This run uses the ASAP7 PDK with modified .lib files. The gates' delay, capacitance and power values were changed, so the results differ from those of the original ASAP7. The other PDK files (.lef, .gds, wire RC) are unchanged.

**src/rtl/oclib_pkg.sv**
```systemverilog
`default_nettype none
// +--------------------------------------------------------------------+
// | oclib_pkg: shared helpers for the oc timing blocks                  |
// | Revision: 1.0                                                      |
// +--------------------------------------------------------------------+
package oclib_pkg;

  // The accumulator must hold acc + BaseHz without overflow, with one spare bit.
  function automatic int acc_width(input longint unsigned clock_hz,
                                   input longint unsigned base_hz);
    return $clog2(clock_hz + base_hz) + 1;
  endfunction

endpackage
`default_nettype wire

```
**src/rtl/oc_tick_divider.sv**
```systemverilog
`default_nettype none
// +--------------------------------------------------------------------+
// | oc_tick_divider: one divide-by-Divide stage of the tick cascade     |
// | Revision: 1.0                                                      |
// +--------------------------------------------------------------------+
module oc_tick_divider #(
  parameter int unsigned Divide = 10
) (
  input  logic clock,
  input  logic reset,
  input  logic clear,
  input  logic hit_in,
  output logic hit_out
);

  localparam int CntW = (Divide >= 2) ? $clog2(Divide) : 1;
  localparam logic [CntW-1:0] Last = CntW'(Divide - 1);

  logic [CntW-1:0] cnt_q;
  logic [CntW-1:0] cnt_d;

  // hit_out is combinational so every stage of a coincident carry lands in one cycle.
  always_comb begin
    hit_out = hit_in && (cnt_q == Last);
    cnt_d   = cnt_q;
    if (clear) begin
      cnt_d = '0;
    end else if (hit_in) begin
      cnt_d = hit_out ? '0 : cnt_q + CntW'(1);
    end
  end

  always_ff @(posedge clock or posedge reset) begin
    if (reset) begin
      cnt_q <= '0;
    end else begin
      cnt_q <= cnt_d;
    end
  end

endmodule
`default_nettype wire

```
**src/rtl/oc_tick_generator.sv**
```systemverilog
`default_nettype none
// +--------------------------------------------------------------------+
// | oc_tick_generator: fractional base tick plus divided tick cascade   |
// | Revision: 1.0                                                      |
// +--------------------------------------------------------------------+
module oc_tick_generator
  import oclib_pkg::*;
#(
  parameter int unsigned ClockHz     = 100_000_000,
  parameter int unsigned BaseHz      = 1_000_000,
  parameter int unsigned NumStages   = 7,
  parameter int unsigned StageDivide = 10,
  parameter int unsigned UptimeWidth = 48
) (
  input  logic                   clock,
  input  logic                   reset,
  input  logic                   enable,
  input  logic                   resync,
  output logic [NumStages-1:0]   tick,
  output logic [UptimeWidth-1:0] uptime
);

  localparam int AccW = acc_width(64'(ClockHz), 64'(BaseHz));
  localparam logic [AccW-1:0] BaseInc  = AccW'(BaseHz);
  localparam logic [AccW-1:0] ClockLim = AccW'(ClockHz);

  if (BaseHz == 0 || BaseHz > ClockHz || StageDivide < 2) begin : g_bad_params
    $error("oc_tick_generator: need 0 < BaseHz <= ClockHz and StageDivide >= 2");
  end

  logic [AccW-1:0]        acc_q, acc_d, sum;
  logic                   base_hit, base_fire;
  logic [NumStages-1:0]   hit;
  logic [NumStages-1:0]   tick_q, tick_d;
  logic [UptimeWidth-1:0] uptime_q, uptime_d;

  // acc carries the fractional remainder, so the long-term rate is exact.
  always_comb begin
    sum       = acc_q + BaseInc;
    base_hit  = (sum >= ClockLim);
    base_fire = enable && !resync && base_hit;
    acc_d     = acc_q;
    uptime_d  = uptime_q;
    if (resync) begin
      acc_d    = '0;
      uptime_d = '0;
    end else if (enable) begin
      acc_d = base_hit ? (sum - ClockLim) : sum;
      if (base_hit) begin
        uptime_d = uptime_q + UptimeWidth'(1);
      end
    end
    tick_d = hit;
  end

  assign hit[0] = base_fire;

  for (genvar k = 1; k < NumStages; k++) begin : g_stage
    oc_tick_divider #(
      .Divide (StageDivide)
    ) u_div (
      .clock   (clock),
      .reset   (reset),
      .clear   (resync),
      .hit_in  (hit[k-1]),
      .hit_out (hit[k])
    );
  end

  always_ff @(posedge clock or posedge reset) begin
    if (reset) begin
      acc_q    <= '0;
      tick_q   <= '0;
      uptime_q <= '0;
    end else begin
      acc_q    <= acc_d;
      tick_q   <= tick_d;
      uptime_q <= uptime_d;
    end
  end

  assign tick   = tick_q;
  assign uptime = uptime_q;

endmodule
`default_nettype wire

```
**config.mk**
```make
export PLATFORM = asap7
export DESIGN_NAME = oc_tick_generator
export DESIGN_NICKNAME = d
export VERILOG_FILES = /design/src/rtl/oclib_pkg.sv /design/src/rtl/oc_tick_divider.sv /design/src/rtl/oc_tick_generator.sv
export SDC_FILE = /design/constraint.sdc
export NUM_CORES = 1
export LEC_CHECK = 0
export BUFFER_PORTS_ARGS = -buffer_cell BUFx2_ASAP7_75t_R
export CAP_MARGIN = 20
export CORE_MARGIN = 1.5
export CORE_UTILIZATION = 50
export CORNER = TC
export DETAILED_ROUTE_END_ITERATION = 8
export PLACE_DENSITY_LB_ADDON = 0.25
export SKIP_CTS_REPAIR_TIMING = 1
export SLEW_MARGIN = 20
export SYNTH_ARGS = -nofsm -noshare
export SYNTH_HDL_FRONTEND = slang
export SYNTH_SLANG_ARGS = --single-unit
export TC_NLDM_LIB_FILES = /design/modified/asap7sc7p5t_AO_RVT_TT_nldm_211120.lib /design/modified/asap7sc7p5t_INVBUF_RVT_TT_nldm_220122.lib /design/modified/asap7sc7p5t_OA_RVT_TT_nldm_211120.lib /design/modified/asap7sc7p5t_SIMPLE_RVT_TT_nldm_211120.lib /design/modified/asap7sc7p5t_SEQ_RVT_TT_nldm_220123.lib
```
**constraint.sdc**
```tcl
# times in ps, capacitances in fF
create_clock -name clock -period 1630 [get_ports clock]
set_clock_uncertainty 10 [all_clocks]
set_input_delay 326 -clock clock [delete_from_list [all_inputs] [get_ports clock]]
set_output_delay 326 -clock clock [all_outputs]
set_load 2 [all_outputs]
```
**asap7_excerpts/config.mk**
```make
# Excerpt of asap7/config.mk
# A value set with ?= is a default, which the design's own settings replace.
export DONT_USE_CELLS          = *x1p*_ASAP7* *xp*_ASAP7*
export DONT_USE_CELLS          += SDF* ICG*
export IO_PLACER_H             ?= M4
export IO_PLACER_V             ?= M5
export PLACE_DENSITY ?= 0.60
export MIN_ROUTING_LAYER       ?= M2
export MIN_CLK_ROUTING_LAYER   ?= M4
export MAX_ROUTING_LAYER       ?= M7
```
**asap7_excerpts/tech.lef**
```lef
# Excerpt of asap7/lef/asap7_tech_1x_201209.lef
LAYER M2
  TYPE ROUTING ;
  DIRECTION HORIZONTAL ;
  WIDTH 0.018 ;
  PITCH 0.045 0.036 ;
END M2
LAYER M3
  TYPE ROUTING ;
  DIRECTION VERTICAL ;
  PITCH 0.036 ;
  WIDTH 0.018 ;
END M3
LAYER M4
  TYPE ROUTING ;
  DIRECTION HORIZONTAL ;
  PITCH 0.048 ;
  WIDTH 0.024 ;
END M4
LAYER M5
  TYPE ROUTING ;
  DIRECTION VERTICAL ;
  PITCH 0.048 ;
  WIDTH 0.024 ;
END M5
LAYER M6
  TYPE ROUTING ;
  DIRECTION HORIZONTAL ;
  PITCH 0.064 ;
  WIDTH 0.032 ;
END M6
LAYER M7
  TYPE ROUTING ;
  DIRECTION VERTICAL ;
  PITCH 0.064 ;
  WIDTH 0.032 ;
  TYPE ROUTING ;
  DIRECTION VERTICAL ;
END M7
# Excerpt of asap7/lef/asap7sc7p5t_28_R_1x_220121a.lef
SITE asap7sc7p5t
  CLASS CORE ;
  SIZE 0.054 BY 0.270 ;
END asap7sc7p5t
```
**asap7_excerpts/setRC.tcl**
```tcl
# Excerpt of asap7/setRC.tcl
# kohm/um and fF/um, for estimates until the routed wires are extracted.
set_layer_rc -layer M2 -resistance 4.62311E-02 -capacitance 1.84542E-01
set_layer_rc -layer M3 -resistance 3.63251E-02 -capacitance 1.53955E-01
set_layer_rc -layer M4 -resistance 2.03083E-02 -capacitance 1.89434E-01
set_layer_rc -layer M5 -resistance 1.93005E-02 -capacitance 1.71593E-01
set_layer_rc -layer M6 -resistance 1.18619E-02 -capacitance 1.76146E-01
set_layer_rc -layer M7 -resistance 1.25311E-02 -capacitance 1.47030E-01
set_wire_rc -signal -resistance 3.23151E-02 -capacitance 1.73323E-01
set_wire_rc -clock -resistance 5.13971E-02 -capacitance 1.44549E-01
```
**asap7_excerpts/modified/cells.lib**
```liberty
/* Modified .lib (not the original ASAP7 values) */
/* An excerpt, not the whole library; the values are the modified ones that the flow read. Cells:
   for some kinds of gate, the type with the most total area after synthesis (run 1). It also covers
   part of the worst setup path after synthesis (run 1). Some of that path's arcs have their delay
   table, with only the index points near the path's slews and loads. Of an arc's conditions, only
   those that set its delay on the path are kept. The other tables are samples, cut to their first
   index points. Units and nominal conditions, the same in each file, are given once. Other cells,
   attributes and tables are omitted. */
/* /design/modified/asap7sc7p5t_AO_RVT_TT_nldm_211120.lib (modified) */
library (asap7sc7p5t_AO_RVT_TT_nldm_211120) {
  delay_model : table_lookup;
  capacitive_load_unit (1,ff);
  leakage_power_unit : "1pW";
  time_unit : "1ps";
  voltage_unit : "1V";
  input_threshold_pct_fall : 50;
  input_threshold_pct_rise : 50;
  nom_voltage : 0.7;
  output_threshold_pct_fall : 50;
  output_threshold_pct_rise : 50;
  slew_lower_threshold_pct_fall : 10;
  slew_lower_threshold_pct_rise : 10;
  slew_upper_threshold_pct_fall : 90;
  slew_upper_threshold_pct_rise : 90;
  lu_table_template (delay_template_7x7_x1) {
    variable_1 : input_net_transition;
    variable_2 : total_output_net_capacitance;
  }
  cell (AO21x1_ASAP7_75t_R) {
    area : 0.08748;
    leakage_power () {
      value : 61.8798;
    }
    pin (Y) {
      direction : output;
      function : "(A1 * A2) + (B)";
      timing () {
        related_pin : "A2";
        timing_sense : positive_unate;
        timing_type : combinational;
        cell_fall (delay_template_7x7_x1) {
          index_1 ("20, 40, 80");
          index_2 ("1.44, 2.88, 5.76");
          values ( \
            "46.3767, 55.5595, 72.5776", \
            "55.2943, 64.7967, 81.8646", \
            "67.5513, 77.1813, 94.5935" \
          );
        }
      }
    }
    pin (A1) {
      direction : input;
      capacitance : 0.505983;
      rise_capacitance : 0.505983;
      fall_capacitance : 0.498206;
    }
    pin (A2) {
      direction : input;
      capacitance : 0.518718;
      rise_capacitance : 0.518718;
      fall_capacitance : 0.518345;
    }
    pin (B) {
      direction : input;
      capacitance : 0.519371;
      rise_capacitance : 0.513704;
      fall_capacitance : 0.519371;
    }
  }
}
/* /design/modified/asap7sc7p5t_INVBUF_RVT_TT_nldm_220122.lib (modified) */
library (asap7sc7p5t_INVBUF_RVT_TT_nldm_211120) {
  lu_table_template (delay_template_7x7_x1) {
    variable_1 : input_net_transition;
    variable_2 : total_output_net_capacitance;
  }
  power_lut_template (power_template_7x7_x1) {
    variable_1 : input_transition_time;
    variable_2 : total_output_net_capacitance;
  }
  cell (BUFx2_ASAP7_75t_R) {
    area : 0.0729;
    leakage_power () {
      value : 99.591;
    }
    pin (Y) {
      direction : output;
      function : "A";
      timing () {
        related_pin : "A";
        timing_sense : positive_unate;
        timing_type : combinational;
        cell_fall (delay_template_7x7_x1) {
          index_1 ("20, 40, 80");
          index_2 ("1.44, 2.88, 5.76");
          values ( \
            "25.026, 28.1601, 33.6163", \
            "31.7849, 35.0927, 40.641", \
            "41.1081, 44.6719, 50.5058" \
          );
        }
      }
    }
    pin (A) {
      direction : input;
      capacitance : 0.475508;
      rise_capacitance : 0.475508;
      fall_capacitance : 0.475465;
    }
  }
  cell (INVx1_ASAP7_75t_R) {
    area : 0.04374;
    leakage_power () {
      value : 24.5562;
    }
    pin (Y) {
      direction : output;
      function : "!A";
      timing () {
        related_pin : "A";
        timing_sense : negative_unate;
        timing_type : combinational;
        cell_rise (delay_template_7x7_x1) {
          index_1 ("5, 10");
          index_2 ("0.72, 1.44");
          values ( \
            "8.9793, 12.7936", \
            "11.3092, 15.1007" \
          );
        }
      }
      internal_power () {
        related_pin : "A";
        rise_power (power_template_7x7_x1) {
          index_1 ("5, 10");
          index_2 ("0.72, 1.44, 2.88");
          values ( \
            "0.108203, 0.111034, 0.112946", \
            "0.103451, 0.106122, 0.10694" \
          );
        }
      }
    }
    pin (A) {
      direction : input;
      capacitance : 0.526939;
      rise_capacitance : 0.526939;
      fall_capacitance : 0.5267;
    }
  }
}
/* /design/modified/asap7sc7p5t_OA_RVT_TT_nldm_211120.lib (modified) */
library (asap7sc7p5t_OA_RVT_TT_nldm_211120) {
  lu_table_template (delay_template_7x7_x1) {
    variable_1 : input_net_transition;
    variable_2 : total_output_net_capacitance;
  }
  cell (OA211x2_ASAP7_75t_R) {
    area : 0.11664;
    pin (Y) {
      direction : output;
      function : "(A1 * B * C) + (A2 * B * C)";
      timing () {
        related_pin : "B";
        timing_sense : positive_unate;
        timing_type : combinational;
        when : "(A1 * !A2 * C)";
        cell_rise (delay_template_7x7_x1) {
          index_1 ("40, 80");
          index_2 ("1.44, 2.88, 5.76");
          values ( \
            "67.3756, 75.1373, 88.4213", \
            "80.0794, 88.2346, 101.709" \
          );
        }
      }
    }
    pin (A1) {
      direction : input;
      capacitance : 0.488092;
      rise_capacitance : 0.483123;
      fall_capacitance : 0.488092;
    }
    pin (A2) {
      direction : input;
      capacitance : 0.516908;
      rise_capacitance : 0.516651;
      fall_capacitance : 0.516908;
    }
    pin (B) {
      direction : input;
      capacitance : 0.393812;
      rise_capacitance : 0.393812;
      fall_capacitance : 0.387549;
    }
    pin (C) {
      direction : input;
      capacitance : 0.404454;
      rise_capacitance : 0.404454;
      fall_capacitance : 0.395856;
    }
  }
  cell (OAI21x1_ASAP7_75t_R) {
    area : 0.11664;
    leakage_power () {
      value : 77.0468;
    }
    pin (Y) {
      direction : output;
      function : "(!A1 * !A2) + (!B)";
    }
    pin (A1) {
      direction : input;
      capacitance : 1.1124;
      rise_capacitance : 1.1124;
      fall_capacitance : 1.09705;
    }
    pin (A2) {
      direction : input;
      capacitance : 0.952497;
      rise_capacitance : 0.952497;
      fall_capacitance : 0.952422;
    }
    pin (B) {
      direction : input;
      capacitance : 1.25069;
      rise_capacitance : 1.24855;
      fall_capacitance : 1.25069;
    }
  }
}
/* /design/modified/asap7sc7p5t_SIMPLE_RVT_TT_nldm_211120.lib (modified) */
library (asap7sc7p5t_SIMPLE_RVT_TT_nldm_211120) {
  lu_table_template (delay_template_7x7_x1) {
    variable_1 : input_net_transition;
    variable_2 : total_output_net_capacitance;
  }
  power_lut_template (power_template_7x7_x1) {
    variable_1 : input_transition_time;
    variable_2 : total_output_net_capacitance;
  }
  cell (AND2x2_ASAP7_75t_R) {
    area : 0.08748;
    leakage_power () {
      value : 112.34;
    }
    pin (Y) {
      direction : output;
      function : "(A * B)";
    }
    pin (A) {
      direction : input;
      capacitance : 0.41566;
      rise_capacitance : 0.41566;
      fall_capacitance : 0.404289;
    }
    pin (B) {
      direction : input;
      capacitance : 0.452637;
      rise_capacitance : 0.452381;
      fall_capacitance : 0.452637;
    }
  }
  cell (AND3x1_ASAP7_75t_R) {
    area : 0.08748;
    pin (Y) {
      direction : output;
      function : "(A * B * C)";
      timing () {
        related_pin : "C";
        timing_sense : positive_unate;
        timing_type : combinational;
        cell_fall (delay_template_7x7_x1) {
          index_1 ("10, 20, 40");
          index_2 ("0.72, 1.44");
          values ( \
            "17.9128, 20.7389", \
            "21.5167, 24.3345", \
            "27.2765, 30.2135" \
          );
        }
      }
    }
    pin (A) {
      direction : input;
      capacitance : 0.507189;
      rise_capacitance : 0.506628;
      fall_capacitance : 0.507189;
    }
    pin (B) {
      direction : input;
      capacitance : 0.475593;
      rise_capacitance : 0.475593;
      fall_capacitance : 0.465347;
    }
    pin (C) {
      direction : input;
      capacitance : 0.474969;
      rise_capacitance : 0.474969;
      fall_capacitance : 0.463778;
    }
  }
  cell (NAND2x1_ASAP7_75t_R) {
    area : 0.08748;
    leakage_power () {
      value : 69.339;
    }
    pin (Y) {
      direction : output;
      function : "(!A) + (!B)";
      timing () {
        related_pin : "B";
        timing_sense : negative_unate;
        timing_type : combinational;
        cell_rise (delay_template_7x7_x1) {
          index_1 ("20, 40");
          index_2 ("0.72, 1.44, 2.88");
          values ( \
            "23.2897, 29.3648, 39.6401", \
            "31.1078, 39.3965, 52.3008" \
          );
        }
      }
    }
    pin (A) {
      direction : input;
      capacitance : 0.970379;
      rise_capacitance : 0.970379;
      fall_capacitance : 0.934892;
    }
    pin (B) {
      direction : input;
      capacitance : 0.970524;
      rise_capacitance : 0.969066;
      fall_capacitance : 0.970524;
    }
  }
  cell (NOR2x1_ASAP7_75t_R) {
    area : 0.08748;
    leakage_power () {
      value : 36.9283;
    }
    pin (Y) {
      direction : output;
      function : "(!A * !B)";
      timing () {
        related_pin : "A";
        timing_sense : negative_unate;
        timing_type : combinational;
        cell_rise (delay_template_7x7_x1) {
          index_1 ("5, 10");
          index_2 ("0.72, 1.44, 2.88");
          values ( \
            "17.1879, 22.3837, 32.6196", \
            "19.9724, 25.2093, 35.4984" \
          );
        }
      }
    }
    pin (A) {
      direction : input;
      capacitance : 0.86117;
      rise_capacitance : 0.828819;
      fall_capacitance : 0.86117;
    }
    pin (B) {
      direction : input;
      capacitance : 0.874775;
      rise_capacitance : 0.874775;
      fall_capacitance : 0.872651;
    }
  }
  cell (OR3x1_ASAP7_75t_R) {
    area : 0.08748;
    leakage_power () {
      value : 50.3811;
    }
    pin (Y) {
      direction : output;
      function : "(A) + (B) + (C)";
    }
    pin (A) {
      direction : input;
      capacitance : 0.455462;
      rise_capacitance : 0.455462;
      fall_capacitance : 0.453847;
    }
    pin (B) {
      direction : input;
      capacitance : 0.425858;
      rise_capacitance : 0.417142;
      fall_capacitance : 0.425858;
    }
    pin (C) {
      direction : input;
      capacitance : 0.426078;
      rise_capacitance : 0.416549;
      fall_capacitance : 0.426078;
    }
  }
  cell (OR4x1_ASAP7_75t_R) {
    area : 0.10206;
    pin (Y) {
      direction : output;
      function : "(A) + (B) + (C) + (D)";
      timing () {
        related_pin : "B";
        timing_sense : positive_unate;
        timing_type : combinational;
        cell_fall (delay_template_7x7_x1) {
          index_1 ("5, 10, 20");
          index_2 ("0.72, 1.44, 2.88");
          values ( \
            "54.9408, 61.4501, 72.0296", \
            "56.5683, 63.0944, 73.6466", \
            "60.0581, 66.5667, 77.1178" \
          );
        }
      }
    }
    pin (A) {
      direction : input;
      capacitance : 0.459055;
      rise_capacitance : 0.459055;
      fall_capacitance : 0.456223;
    }
    pin (B) {
      direction : input;
      capacitance : 0.424928;
      rise_capacitance : 0.416627;
      fall_capacitance : 0.424928;
    }
    pin (C) {
      direction : input;
      capacitance : 0.421788;
      rise_capacitance : 0.413512;
      fall_capacitance : 0.421788;
    }
    pin (D) {
      direction : input;
      capacitance : 0.436769;
      rise_capacitance : 0.42719;
      fall_capacitance : 0.436769;
    }
  }
  cell (TIEHIx1_ASAP7_75t_R) {
    area : 0.04374;
    leakage_power () {
      value : 0.403343;
    }
    pin (H) {
      direction : output;
      function : "1";
    }
  }
  cell (XNOR2x2_ASAP7_75t_R) {
    area : 0.16038;
    leakage_power () {
      value : 179.768;
    }
    pin (Y) {
      direction : output;
      function : "(A * B) + (!A * !B)";
      timing () {
        related_pin : "A";
        timing_sense : positive_unate;
        timing_type : combinational;
        when : "B";
        cell_rise (delay_template_7x7_x1) {
          index_1 ("5, 10");
          index_2 ("1.44, 2.88");
          values ( \
            "24.5785, 28.7265", \
            "25.8744, 30.0219" \
          );
        }
      }
      internal_power () {
        related_pin : "B";
        when : "!A";
        rise_power (power_template_7x7_x1) {
          index_1 ("5, 10, 20");
          index_2 ("1.44, 2.88, 5.76");
          values ( \
            "0.504382, 0.512455, 0.520388", \
            "0.500304, 0.508042, 0.515685", \
            "0.494299, 0.502037, 0.510115" \
          );
        }
      }
    }
    pin (A) {
      direction : input;
      capacitance : 0.768397;
      rise_capacitance : 0.76503;
      fall_capacitance : 0.768397;
    }
    pin (B) {
      direction : input;
      capacitance : 0.742875;
      rise_capacitance : 0.742875;
      fall_capacitance : 0.660258;
    }
  }
}
/* /design/modified/asap7sc7p5t_SEQ_RVT_TT_nldm_220123.lib (modified) */
library (asap7sc7p5t_SEQ_RVT_TT_nldm_220123) {
  lu_table_template (delay_template_7x7) {
    variable_1 : input_net_transition;
    variable_2 : total_output_net_capacitance;
  }
  power_lut_template (passive_power_template_7x1) {
    variable_1 : input_transition_time;
  }
  cell (DFFASRHQNx1_ASAP7_75t_R) {
    area : 0.37908;
    leakage_power () {
      value : 216.416;
    }
    pin (QN) {
      direction : output;
      function : "IQN";
      timing () {
        related_pin : "CLK";
        timing_sense : non_unate;
        timing_type : rising_edge;
        cell_fall (delay_template_7x7) {
          index_1 ("5, 10, 20");
          index_2 ("1.44, 2.88, 5.76");
          values ( \
            "101.151, 116.956, 140.323", \
            "104.153, 119.965, 143.332", \
            "109.997, 125.813, 149.184" \
          );
        }
      }
    }
    pin (CLK) {
      direction : input;
      capacitance : 0.370319;
      rise_capacitance : 0.370319;
      fall_capacitance : 0.368877;
      internal_power () {
        when : "(!D * !RESETN * !SETN * !QN)";
        rise_power (passive_power_template_7x1) {
          index_1 ("5, 10, 20");
          values ( \
            "0.229632, 0.227133, 0.222936" \
          );
        }
      }
    }
    pin (D) {
      direction : input;
      capacitance : 0.449343;
      rise_capacitance : 0.449343;
      fall_capacitance : 0.447004;
    }
    pin (RESETN) {
      direction : input;
      capacitance : 0.591832;
      rise_capacitance : 0.591832;
      fall_capacitance : 0.589859;
    }
    pin (SETN) {
      direction : input;
      capacitance : 0.86356;
      rise_capacitance : 0.861792;
      fall_capacitance : 0.86356;
    }
    ff (IQN,IQNN) {
      clear : "!SETN";
      clocked_on : "CLK";
      next_state : "!D";
      preset : "!RESETN";
    }
  }
}
```
The following results are with the modified .lib, not the original.
; The excerpt's cells in the synthesized netlist (run 1)
[synth_cells_by_type]
columns = cell_type, n, total_area_um2
row1 = DFFASRHQNx1, 101, 38.287
row2 = XNOR2x2, 39, 6.255
row3 = INVx1, 104, 4.549
row4 = OR3x1, 51, 4.461
row5 = AND2x2, 37, 3.237
row6 = OR4x1, 29, 2.960
row7 = OAI21x1, 25, 2.916
row8 = AND3x1, 32, 2.799
row9 = AO21x1, 29, 2.537
row10 = OA211x2, 21, 2.449
row11 = BUFx2, 33, 2.406
row12 = NOR2x1, 26, 2.274
row13 = NAND2x1, 22, 1.925
row14 = TIEHIx1, 1, 0.044
row15 = other types (22), 126, 14.974
row16 = all cells, 676, 92.073

; Worst setup path after synthesis (run 1), arc by arc
; No wires, ideal clock.
[synth_path_start]
path_kind = register to register
launch_clock_arrival_ps = 0.0
[synth_arcs]
columns = cell_type, arc, edges, input_slew_ps, load_cap_fF, arc_delay_ps, t_out_ps
row1 = DFFASRHQNx1, CLK -> QN, rise -> fall, 0.0, 4.14, 124.2, 124.2
row2 = OA31x2, A3 -> Y, fall -> fall, 80.3, 3.87, 87.1, 211.3
row3 = OA211x2, A1 -> Y, fall -> fall, 43.0, 1.68, 79.2, 290.5
row4 = AND3x1, C -> Y, fall -> fall, 31.3, 1.07, 26.2, 316.7
row5 = BUFx6f, A -> Y, fall -> fall, 12.8, 4.68, 21.1, 337.8
row6 = OR4x1, B -> Y, fall -> fall, 10.5, 0.39, 53.7, 391.5
row7 = OA211x2, B -> Y, fall -> fall, 19.1, 2.43, 81.4, 472.9
row8 = AO21x2, B -> Y, fall -> fall, 36.3, 4.95, 71.8, 544.7
row9 = BUFx2, A -> Y, fall -> fall, 40.6, 5.74, 40.8, 585.4
row10 = AO21x1, A2 -> Y, fall -> fall, 25.4, 1.46, 48.9, 634.3
row11 = NAND2x1, B -> Y, fall -> rise, 26.2, 0.39, 22.6, 657.0
row12 = OA211x2, B -> Y, rise -> rise, 44.6, 0.45, 63.5, 720.4
[synth_path_end]
t_arrival_ps = 720.4
required_ps = 1570.2
setup_slack_ps = 849.8

The following results are with the modified .lib, not the original.
==> metrics, run 1 <==
clock-pin slew of the registers on the worst-case setup and hold paths=between 20 and 30 ps; post-route cell area=around 100 um^2; TritonCTS buffer count=9; DRT Pass-1 Iters=4; Synth Cell Area=between 90 and 100 um^2; Die Area=275 um^2; highest clock rate=about 1.0 GHz; starting density of the core=0.513; setup TNS=0 ps; syn_area_per_cell=around 0.14 um^2; crit-path max FO=26; Routability Congestion=approximately 0.57; worst vdd ir=roughly 0.64 mV; largest net degree at the start of global routing=just under 80; Max Slew Vio Count=0; CTS Sinks=roughly 100; Vias=about 6,600; drt drc=0; # diodes=0; Max clock buf depth=2; GR Util All Layers=0.0795; Tmin final=around 960 ps; Req. time, crit path=between 1500 and 2000 ps; WL final=1.85 mm; dpl hpwl=roughly 1.3 mm; area delta synth->final=12.2%; dominant synthesized flop cell=DFFASRHQNx1; max_slew headroom=0.277; sequential area share after synthesis=0.416; Setup CP Type=reg2reg; Via-to-Cell Ratio=approximately 7.2; worst hold path depth=1; Final Hold Viols=0; Clock Latency Late Sink=68 ps; first-pass GRT wire length=between 2 and 3 mm; H-tree levels=3; layout cell share with drive strength beyond 1=0.289; clock root cell=BUFx4; RSZ-0062 raised after global routing=no; initial DRC count=247; Reg2Reg Depth=10; placed cell area=~100 um^2; nets=a little over 800; Die W=16.6 um; Syn Inst Count=~680; CP endpoint kind=flip-flop; Max Cap Viol=0; hold crit path type=reg2reg; GRT overflow=0; Worst Setup Start Kind=flip-flop; Async SR Flop Fraction=1.00; num rows=49; antenna viol nets, final=0; num ports=59; Hold Slack=107 ps; per-cell routed wire length=about 2.0 um; Pwr Density=a little over 1000 nW/um^2; Core Box Area=179 um^2; Ys Warns=1; final period utilization=0.587; Distinct cells, synth=36; CTS tree=built; vias in the first global route=slightly below 6,000; status=complete, no violations; number of port buffers=58; #FFs+latches synth=a little over 100; Worst Max-Slew Pin Slew=231 ps; arrival time worst endpoint=approximately 1000 ps; Lkg Pwr=50.4 nW; Die Y=between 15 and 20 um; Finish-stage setup viols=0
final timing paths:
| kind | slack (ps) | to | from |
|---|---|---|---|
| max reg2reg | 673 | g_stage[1].u_div.cnt_q[3] | acc_q[6] |
| min in group asynchronous | 239 | acc_q[21] | reset |
| max in group asynchronous | 1227 | uptime[10] | reset |
| min | 107 | tick[6] | g_stage[6].u_div.cnt_q[1] |
| max | 673 | g_stage[1].u_div.cnt_q[3] | acc_q[6] |
| min reg2reg | 107 | tick[6] | g_stage[6].u_div.cnt_q[1] |
synth_stat cells (3+ instances only):
master | n | area, um^2
NOR3x1 | 3 | 0.481
AND3x1 | 32 | 2.80
OR2x2 | 21 | 1.84
XNOR2x2 | 39 | 6.25
OR3x1 | 51 | 4.46
NAND2x1 | 22 | 1.92
OAI22x1 | 3 | 0.437
XOR2x2 | 4 | 0.642
OAI21x1 | 25 | 2.92
OR4x1 | 29 | 2.96
AND4x1 | 11 | 1.12
OA21x2 | 26 | 2.65
BUFx2 | 33 | 2.41
AND2x2 | 37 | 3.24
AOI21x1 | 12 | 1.40
AO21x1 | 29 | 2.54
OR5x1 | 16 | 1.87
DFFASRHQNx1 | 101 | 38.3
INVx1 | 104 | 4.55
AND5x1 | 6 | 0.700
AOI211x1 | 6 | 1.05
NOR2x1 | 26 | 2.27
OA211x2 | 21 | 2.45
sequential cells by signal, summed over array words and instances (netlist names):
| name | flops |
|---|---|
| tick | 7 |
| acc_q | 22 |
| g_stage.u_div.cnt_q | 24 |
| uptime | 48 |
power by group:
group          leakage, nW  internal, mW  switching, mW  total, mW
clock                 1.90        0.0312         0.0209     0.0521
combinational         37.7       0.00632        0.00903     0.0154
sequential            10.7        0.0358        0.00158     0.0374
total                 50.4        0.0733         0.0315      0.105
layout by cell type, fill, tap and decap left out, types with 6 or more instances in the layout:
master / count
OA211x2: 21
OR2x2: 21
AOI211x1: 6
DFFASRHQNx1: 101
AND5x1: 6
OR5x1: 16
BUFx4: 9
AND3x1: 32
NOR2x1: 26
NAND2x1: 22
XNOR2x2: 39
AO21x1: 29
AND2x2: 37
TIEHIx1: 101
OAI21x1: 25
AOI21x1: 12
AND4x1: 11
OR4x1: 29
OR3x1: 51
OA21x2: 26
BUFx2: 61
INVx1: 102
layer usage:
metal  global-route usage  up-vias  part of all wire  routed length [um]
M1                      -     2476                 -                   -
M2                  0.191     3731              0.39                 728
M3                  0.163      371              0.51                 950
M4                 0.0146       50             0.075                 139
M5                 0.0181        0             0.016                  29
M6                      0        0                 0                   0
M7                      0        -                 0                   0
kinds of logic (layout without fill, tap and decap cells):
kind of cell    count (synthesis)  after routing  synth area share
compound gates                133            133             0.164
xor+xnor                       43             43            0.0749
buf+inv                       140            183            0.0793
flops                         101            101             0.416
other cells                     1            101          0.000475
simple gates                  258            258             0.265
per-stage QoR:
step | setup WS, ps | power, mW | std cells | util
2_1_floorplan | 850 | 0.0533 | 776 | -
3_3_place_gp | 656 | 0.0537 | 901 | 0.565
3_5_place_dp | 646 | 0.0538 | 901 | 0.565
4_1_cts | 678 | 0.105 | 917 | 0.576
5_1_grt | 647 | 0.108 | 917 | 0.576
6_report | 673 | 0.105 | 917 | 0.576
critical path, cell delays in order (launching register included):
cell and delay (ps):
DFFASRHQNx1 148, OA31x2 120, OA211x2 78, AND3x1 51
NOR3x1 51, OA211x2 95, AO21x2 121, NAND2x2 106
INVx2 47, AO21x1 61, AOI21x1 22
area by class of cell:
class / count / area [um^2]
Fill cell: 905 / 76.0
Timing Repair Buffer: 62 / 4.58
Tap cell: 98 / 2.86
Sequential cell: 101 / 38.3
Multi-Input combinational cell: 434 / 46.4
Clock buffer: 15 / 1.95
Tie cell: 101 / 4.42
Inverter: 105 / 4.65
Clock inverter: 1 / 0.0875
(Power assumes the default switching activity.)
==> run 2: changes to the inputs <==
==> constraint.sdc (replaced) <==
# times in ps, capacitances in fF
create_clock -name clock -period 910 [get_ports clock]
set_clock_uncertainty 10 [all_clocks]
set_input_delay 182 -clock clock [delete_from_list [all_inputs] [get_ports clock]]
set_output_delay 182 -clock clock [all_outputs]
set_load 2 [all_outputs]
The following results are with the modified .lib, not the original.
==> run 2 against run 1 <==
Effect of this change: utilization is 0.26 points higher; die area stayed put; clock-buffer cell count is 3 lower; sequential power is 78% higher; fmax is 12% higher; routed wire length is 3.2% higher; sequential share of layout area is 0.17 points lower; register-to-register slack worse by 620 ps; critical path depth is 2 lower; via count is 1.2% higher.
==> metrics, run 2 (synthesis gave the netlist of run 1 again) <==
status=complete, no violations; number of port buffers=58; Worst Setup Start Kind=flip-flop; GR Util All Layers=0.0833; num ports=roughly 60; num rows=slightly below 50; H-tree levels=3; highest clock rate=between 1 and 1.5 GHz; final worst slack=58.1 ps; GR Util M3=0.179; max_slew headroom=0.442; Die Area=275 um^2; antenna viol nets, final=0; drt drc=0; # diodes=0; power share of the sequential group=0.383; cell-internal power=between 100 and 150 uW; Setup CP Type=reg2reg; dpl ws=64.6 ps; worst r2r src=uptime[1]; combinational power share=0.167; final period utilization=0.936; flop-to-flop setup slack=between 50 and 60 ps; filler instances=roughly 960; vias in the first global route=6,263; Net Sw Frac=0.334; Pwr Density=around 1700 nW/um^2; Lkg Pwr=slightly above 50 nW; dpl hpwl=1.37 mm; Die W=approximately 17 um; CP endpoint kind=flip-flop; Worst Max-Slew Pin Slew=~180 ps; area delta synth->final=12.7%; Clock Latency Late Sink=between 60 and 70 ps; Tmin final=around 850 ps; GR Util M2=0.188; starting density of the core=0.513; Routability Congestion=~0.57; Max clock buf depth=2; Core Box Area=~180 um^2; Die Y=~17 um; NetSw=between 50 and 60 uW; hold crit path type=in2async; clock-pin slew of the registers on the worst-case setup and hold paths=roughly 29 ps; Clock Power Share=0.450; Req. time, crit path=about 940 ps; clock root cell=BUFx4; Vias=6,705; per-cell routed wire length=just over 2 um; worst vdd ir=~1 mV; crit-path max FO=9; most frequent cells in the layout=INVx1, DFFASRHQNx1, TIEHIx1; nets=roughly 830; CTS Sinks=about 100; Via-to-Cell Ratio=slightly above 7; RSZ-0062 raised after global routing=no; layout cell share with drive strength beyond 1=0.297; Finish-stage setup viols=0; Critical path origin=uptime[1]; commonest non-fill, non-tap cell in the layout=INVx1; M4 Usage GRT=0.0177; initial DRC count=between 150 and 200; CTS tree=built; Largest register FFs=48; largest net degree at the start of global routing=54; DRT Pass-1 Iters=4; setup TNS=0 ps; Max Slew Vio Count=0; GRT overflow=0; gr busiest metal=M2; Final Hold Viols=0; WL final=between 1.5 and 2 mm; first-pass GRT wire length=a little over 3 mm; arrival time worst endpoint=roughly 880 ps; Max Cap Viol=0; TritonCTS buffer count=9
==> run 2: cell count changes in the layout (fill, tap and decap cells not counted), sizes merged <==
cell	previous run	this run
BUF	77	83
INV	106	109
==> run 2: final cells by class <==
cell class              count  area [um^2]  share of cell area
flip-flops and latches    101         38.3               0.369
inverters                 105         4.65              0.0448
well taps                  98         2.86              0.0275
clock buffers              12         1.37              0.0132
tie cells                 101         4.42              0.0426
multi-input cells         434         46.4               0.448
clock inverters             4        0.350             0.00337
repair buffers             71         5.37              0.0517
==> run 2: critical path, cell delays in order (launching register included) <==
cell and delay, ps:
DFFASRHQNx1 132, OR4x1 94, OR5x1 91, OR5x1 90
OR3x1 83, OR5x1 92, OR3x1 100, OAI21x1 55
OA211x2 70
==> run 2: power groups by stage <==
stage / sequential [mW] / combinational, mW / clock (mW)
floorplan: 0.0679 / 0.0275 / 0
global placement: 0.0686 / 0.0284 / 0
detailed placement: 0.0687 / 0.0287 / 0
CTS: 0.0666 / 0.0288 / 0.0790
global route: 0.0667 / 0.0306 / 0.0830
finish: 0.0666 / 0.0289 / 0.0782
==> run 2: per-layer routing <==
metal | part of all wire | routed length, um
M5 | 0.019 | 37
M3 | 0.52 | 996
M7 | 0 | 0
M4 | 0.092 | 175
M6 | 0 | 0
M2 | 0.37 | 698
==> run 2: worst paths after layout <==
path	depth (start not counted)	endpoint
setup / recovery	8	uptime[42]
hold / removal	2	acc_q[16]
setup reg to reg	8	uptime[42]
hold reg to reg	1	uptime[9]
max in group asynchronous	3	uptime[39]
min in group clock	1	uptime[9]
==> run 2: per-stage QoR <==
stage | instances | total power [mW] | hold slack [ps] | utilization | cell area (um^2)
finish | 926 | 0.174 | 98.2 | 0.579 | 104
global route | 926 | 0.180 | 102 | 0.579 | 104
CTS | 926 | 0.174 | 105 | 0.579 | 104
detailed placement | 910 | 0.0974 | 110 | 0.569 | 102
global placement | 910 | 0.0971 | 107 | 0.569 | 102
floorplan | 776 | 0.0954 | 102 | - | 96.4
==> run 3: changes to the inputs <==
--- a/config.mk
+++ b/config.mk
@@ -8,7 +8,7 @@
 export BUFFER_PORTS_ARGS = -buffer_cell BUFx2_ASAP7_75t_R
 export CAP_MARGIN = 20
 export CORE_MARGIN = 1.5
-export CORE_UTILIZATION = 50
+export CORE_UTILIZATION = 55
 export CORNER = TC
 export DETAILED_ROUTE_END_ITERATION = 8
 export PLACE_DENSITY_LB_ADDON = 0.25
The following results are with the modified .lib, not the original.
==> run 3 against run 2 <==
Effect of this change: global-route usage up 0.76 points; non-clock buffer count decreased by 1; total power up 3.3%; routed wire length decreased by 1.9%; sequential cell count did not move; sequential share of layout area about the same; clock power up 7.5%.
==> metrics, run 3 (synthesis gave the netlist of run 1 again) <==
Clock Latency Late Sink=between 70 and 80 ps; NetSw=between 50 and 60 uW; Lkg Pwr=roughly 50 nW; most frequent cells in the layout=INVx1, DFFASRHQNx1, TIEHIx1; final worst slack=about 59 ps; power share of the sequential group=0.371; commonest non-fill, non-tap cell in the layout=INVx1; GRT overflow=0; Largest register FFs=48; CTS tree=built; vias in the first global route=between 6,000 and 7,000; Core Box Area=164 um^2; nets=826; max_slew headroom=0.358; combinational power share=0.161; num ports=59; TritonCTS buffer count=9; post-route cell area=104 um^2; Max Slew Vio Count=0; Routability Congestion=slightly below 0.6; Max Cap Viol=0; # diodes=0; dpl hpwl=approximately 1.3 mm; Via-to-Cell Ratio=about 7.4; Die W=15.9 um; Worst Setup Start Kind=flip-flop; Die Area=between 200 and 300 um^2; Net Sw Frac=0.330; Final Hold Viols=0; GR Util All Layers=0.0909; Max clock buf depth=2; highest clock rate=~1.2 GHz; DRT Pass-1 Iters=4; initial DRC count=183; Worst Max-Slew Pin Slew=approximately 210 ps; layout cell share with drive strength beyond 1=0.296; area delta synth->final=12.6%; first-pass GRT wire length=about 3 mm; largest net degree at the start of global routing=between 60 and 70; CTS Sinks=101; H-tree levels=3; antenna viol nets, final=0; Pwr Density=about 1700 nW/um^2; Clock Power Share=0.469; num rows=47; drt drc=0; setup TNS=0 ps; dpl ws=between 60 and 70 ps; Die Y=between 15 and 20 um; clock-pin slew of the registers on the worst-case setup and hold paths=slightly below 30 ps; Finish-stage setup viols=0; clock root cell=BUFx4; placed cell area=102 um^2; Setup CP Type=reg2reg; final period utilization=0.935; RSZ-0062 raised after global routing=no; hold crit path type=in2async; arrival time worst endpoint=between 800 and 900 ps; Tmin final=roughly 850 ps; Hold Slack=between 90 and 100 ps; starting density of the core=0.562; WL final=between 1.5 and 2 mm; crit-path max FO=14; Finished Layout Cells=between 900 and 1,000; cell-internal power=between 100 and 150 uW; per-cell routed wire length=2.03 um; Req. time, crit path=around 940 ps; Vias=about 6,800; placed cells=between 900 and 1,000; CP endpoint kind=flip-flop; worst vdd ir=between 1 and 1.5 mV; status=complete, no violations; number of port buffers=a little under 60
run 3: path summary, 6_finish.rpt:
| check | end | startpoint | depth (start not counted) | slack [ps] |
|---|---|---|---|---|
| worst max-delay path | acc_q[16] | acc_q[8] | 10 | 59 |
| max in group asynchronous | uptime[7] | reset | 3 | 637 |
| worst min-delay path | uptime[47] | reset | 2 | 95 |
| min in group clock | uptime[9] | uptime[9] | 1 | 112 |
| worst max register to register | acc_q[16] | acc_q[8] | 10 | 59 |
| worst min register to register | uptime[9] | uptime[9] | 1 | 112 |
run 3: cell type report:
class                           count  area (um^2)
Tap cell                           94         2.74
Clock buffer                       12         1.50
Tie cell                          101         4.42
Sequential cell                   101         38.3
Timing Repair Buffer               70         5.28
Multi-Input combinational cell    434         46.4
Clock inverter                      4        0.321
Inverter                          105         4.65
Fill cell                         864         60.1
run 3: metal layers:
metal	GRT usage	routed length [um]	share of wire	up-vias
M1	-	-	-	2492
M3	0.188	960	0.51	504
M6	0	0	0	0
M5	0.0174	28	0.015	0
M4	0.0244	220	0.12	38
M2	0.212	662	0.35	3762
M7	0	0	0	-
run 3: critical path, stage by stage (launching register included):
cell and delay, ps:
DFFASRHQNx1 140, OA31x2 103, OA211x2 78, AND3x1 51
NOR3x1 51, OA211x2 94, AO21x2 89, BUFx3 51
AO21x1 54, NAND2x1 26, OA211x2 65
run 3: through the flow:
step | utilization | power, mW
after CTS | 0.633 | 0.180
after global routing | 0.633 | 0.185
after floorplan | - | 0.0954
after global placement | 0.622 | 0.0968
after detailed placement | 0.622 | 0.0972
final | 0.633 | 0.179
run 3: power groups by stage:
| stage | logic (mW) | registers [mW] | clock network (mW) |
|---|---|---|---|
| 2_1_floorplan | 0.0275 | 0.0679 | 0 |
| 3_3_place_gp | 0.0282 | 0.0686 | 0 |
| 3_5_place_dp | 0.0285 | 0.0687 | 0 |
| 4_1_cts | 0.0287 | 0.0665 | 0.0846 |
| 5_1_grt | 0.0305 | 0.0667 | 0.0881 |
| 6_report | 0.0288 | 0.0665 | 0.0841 |
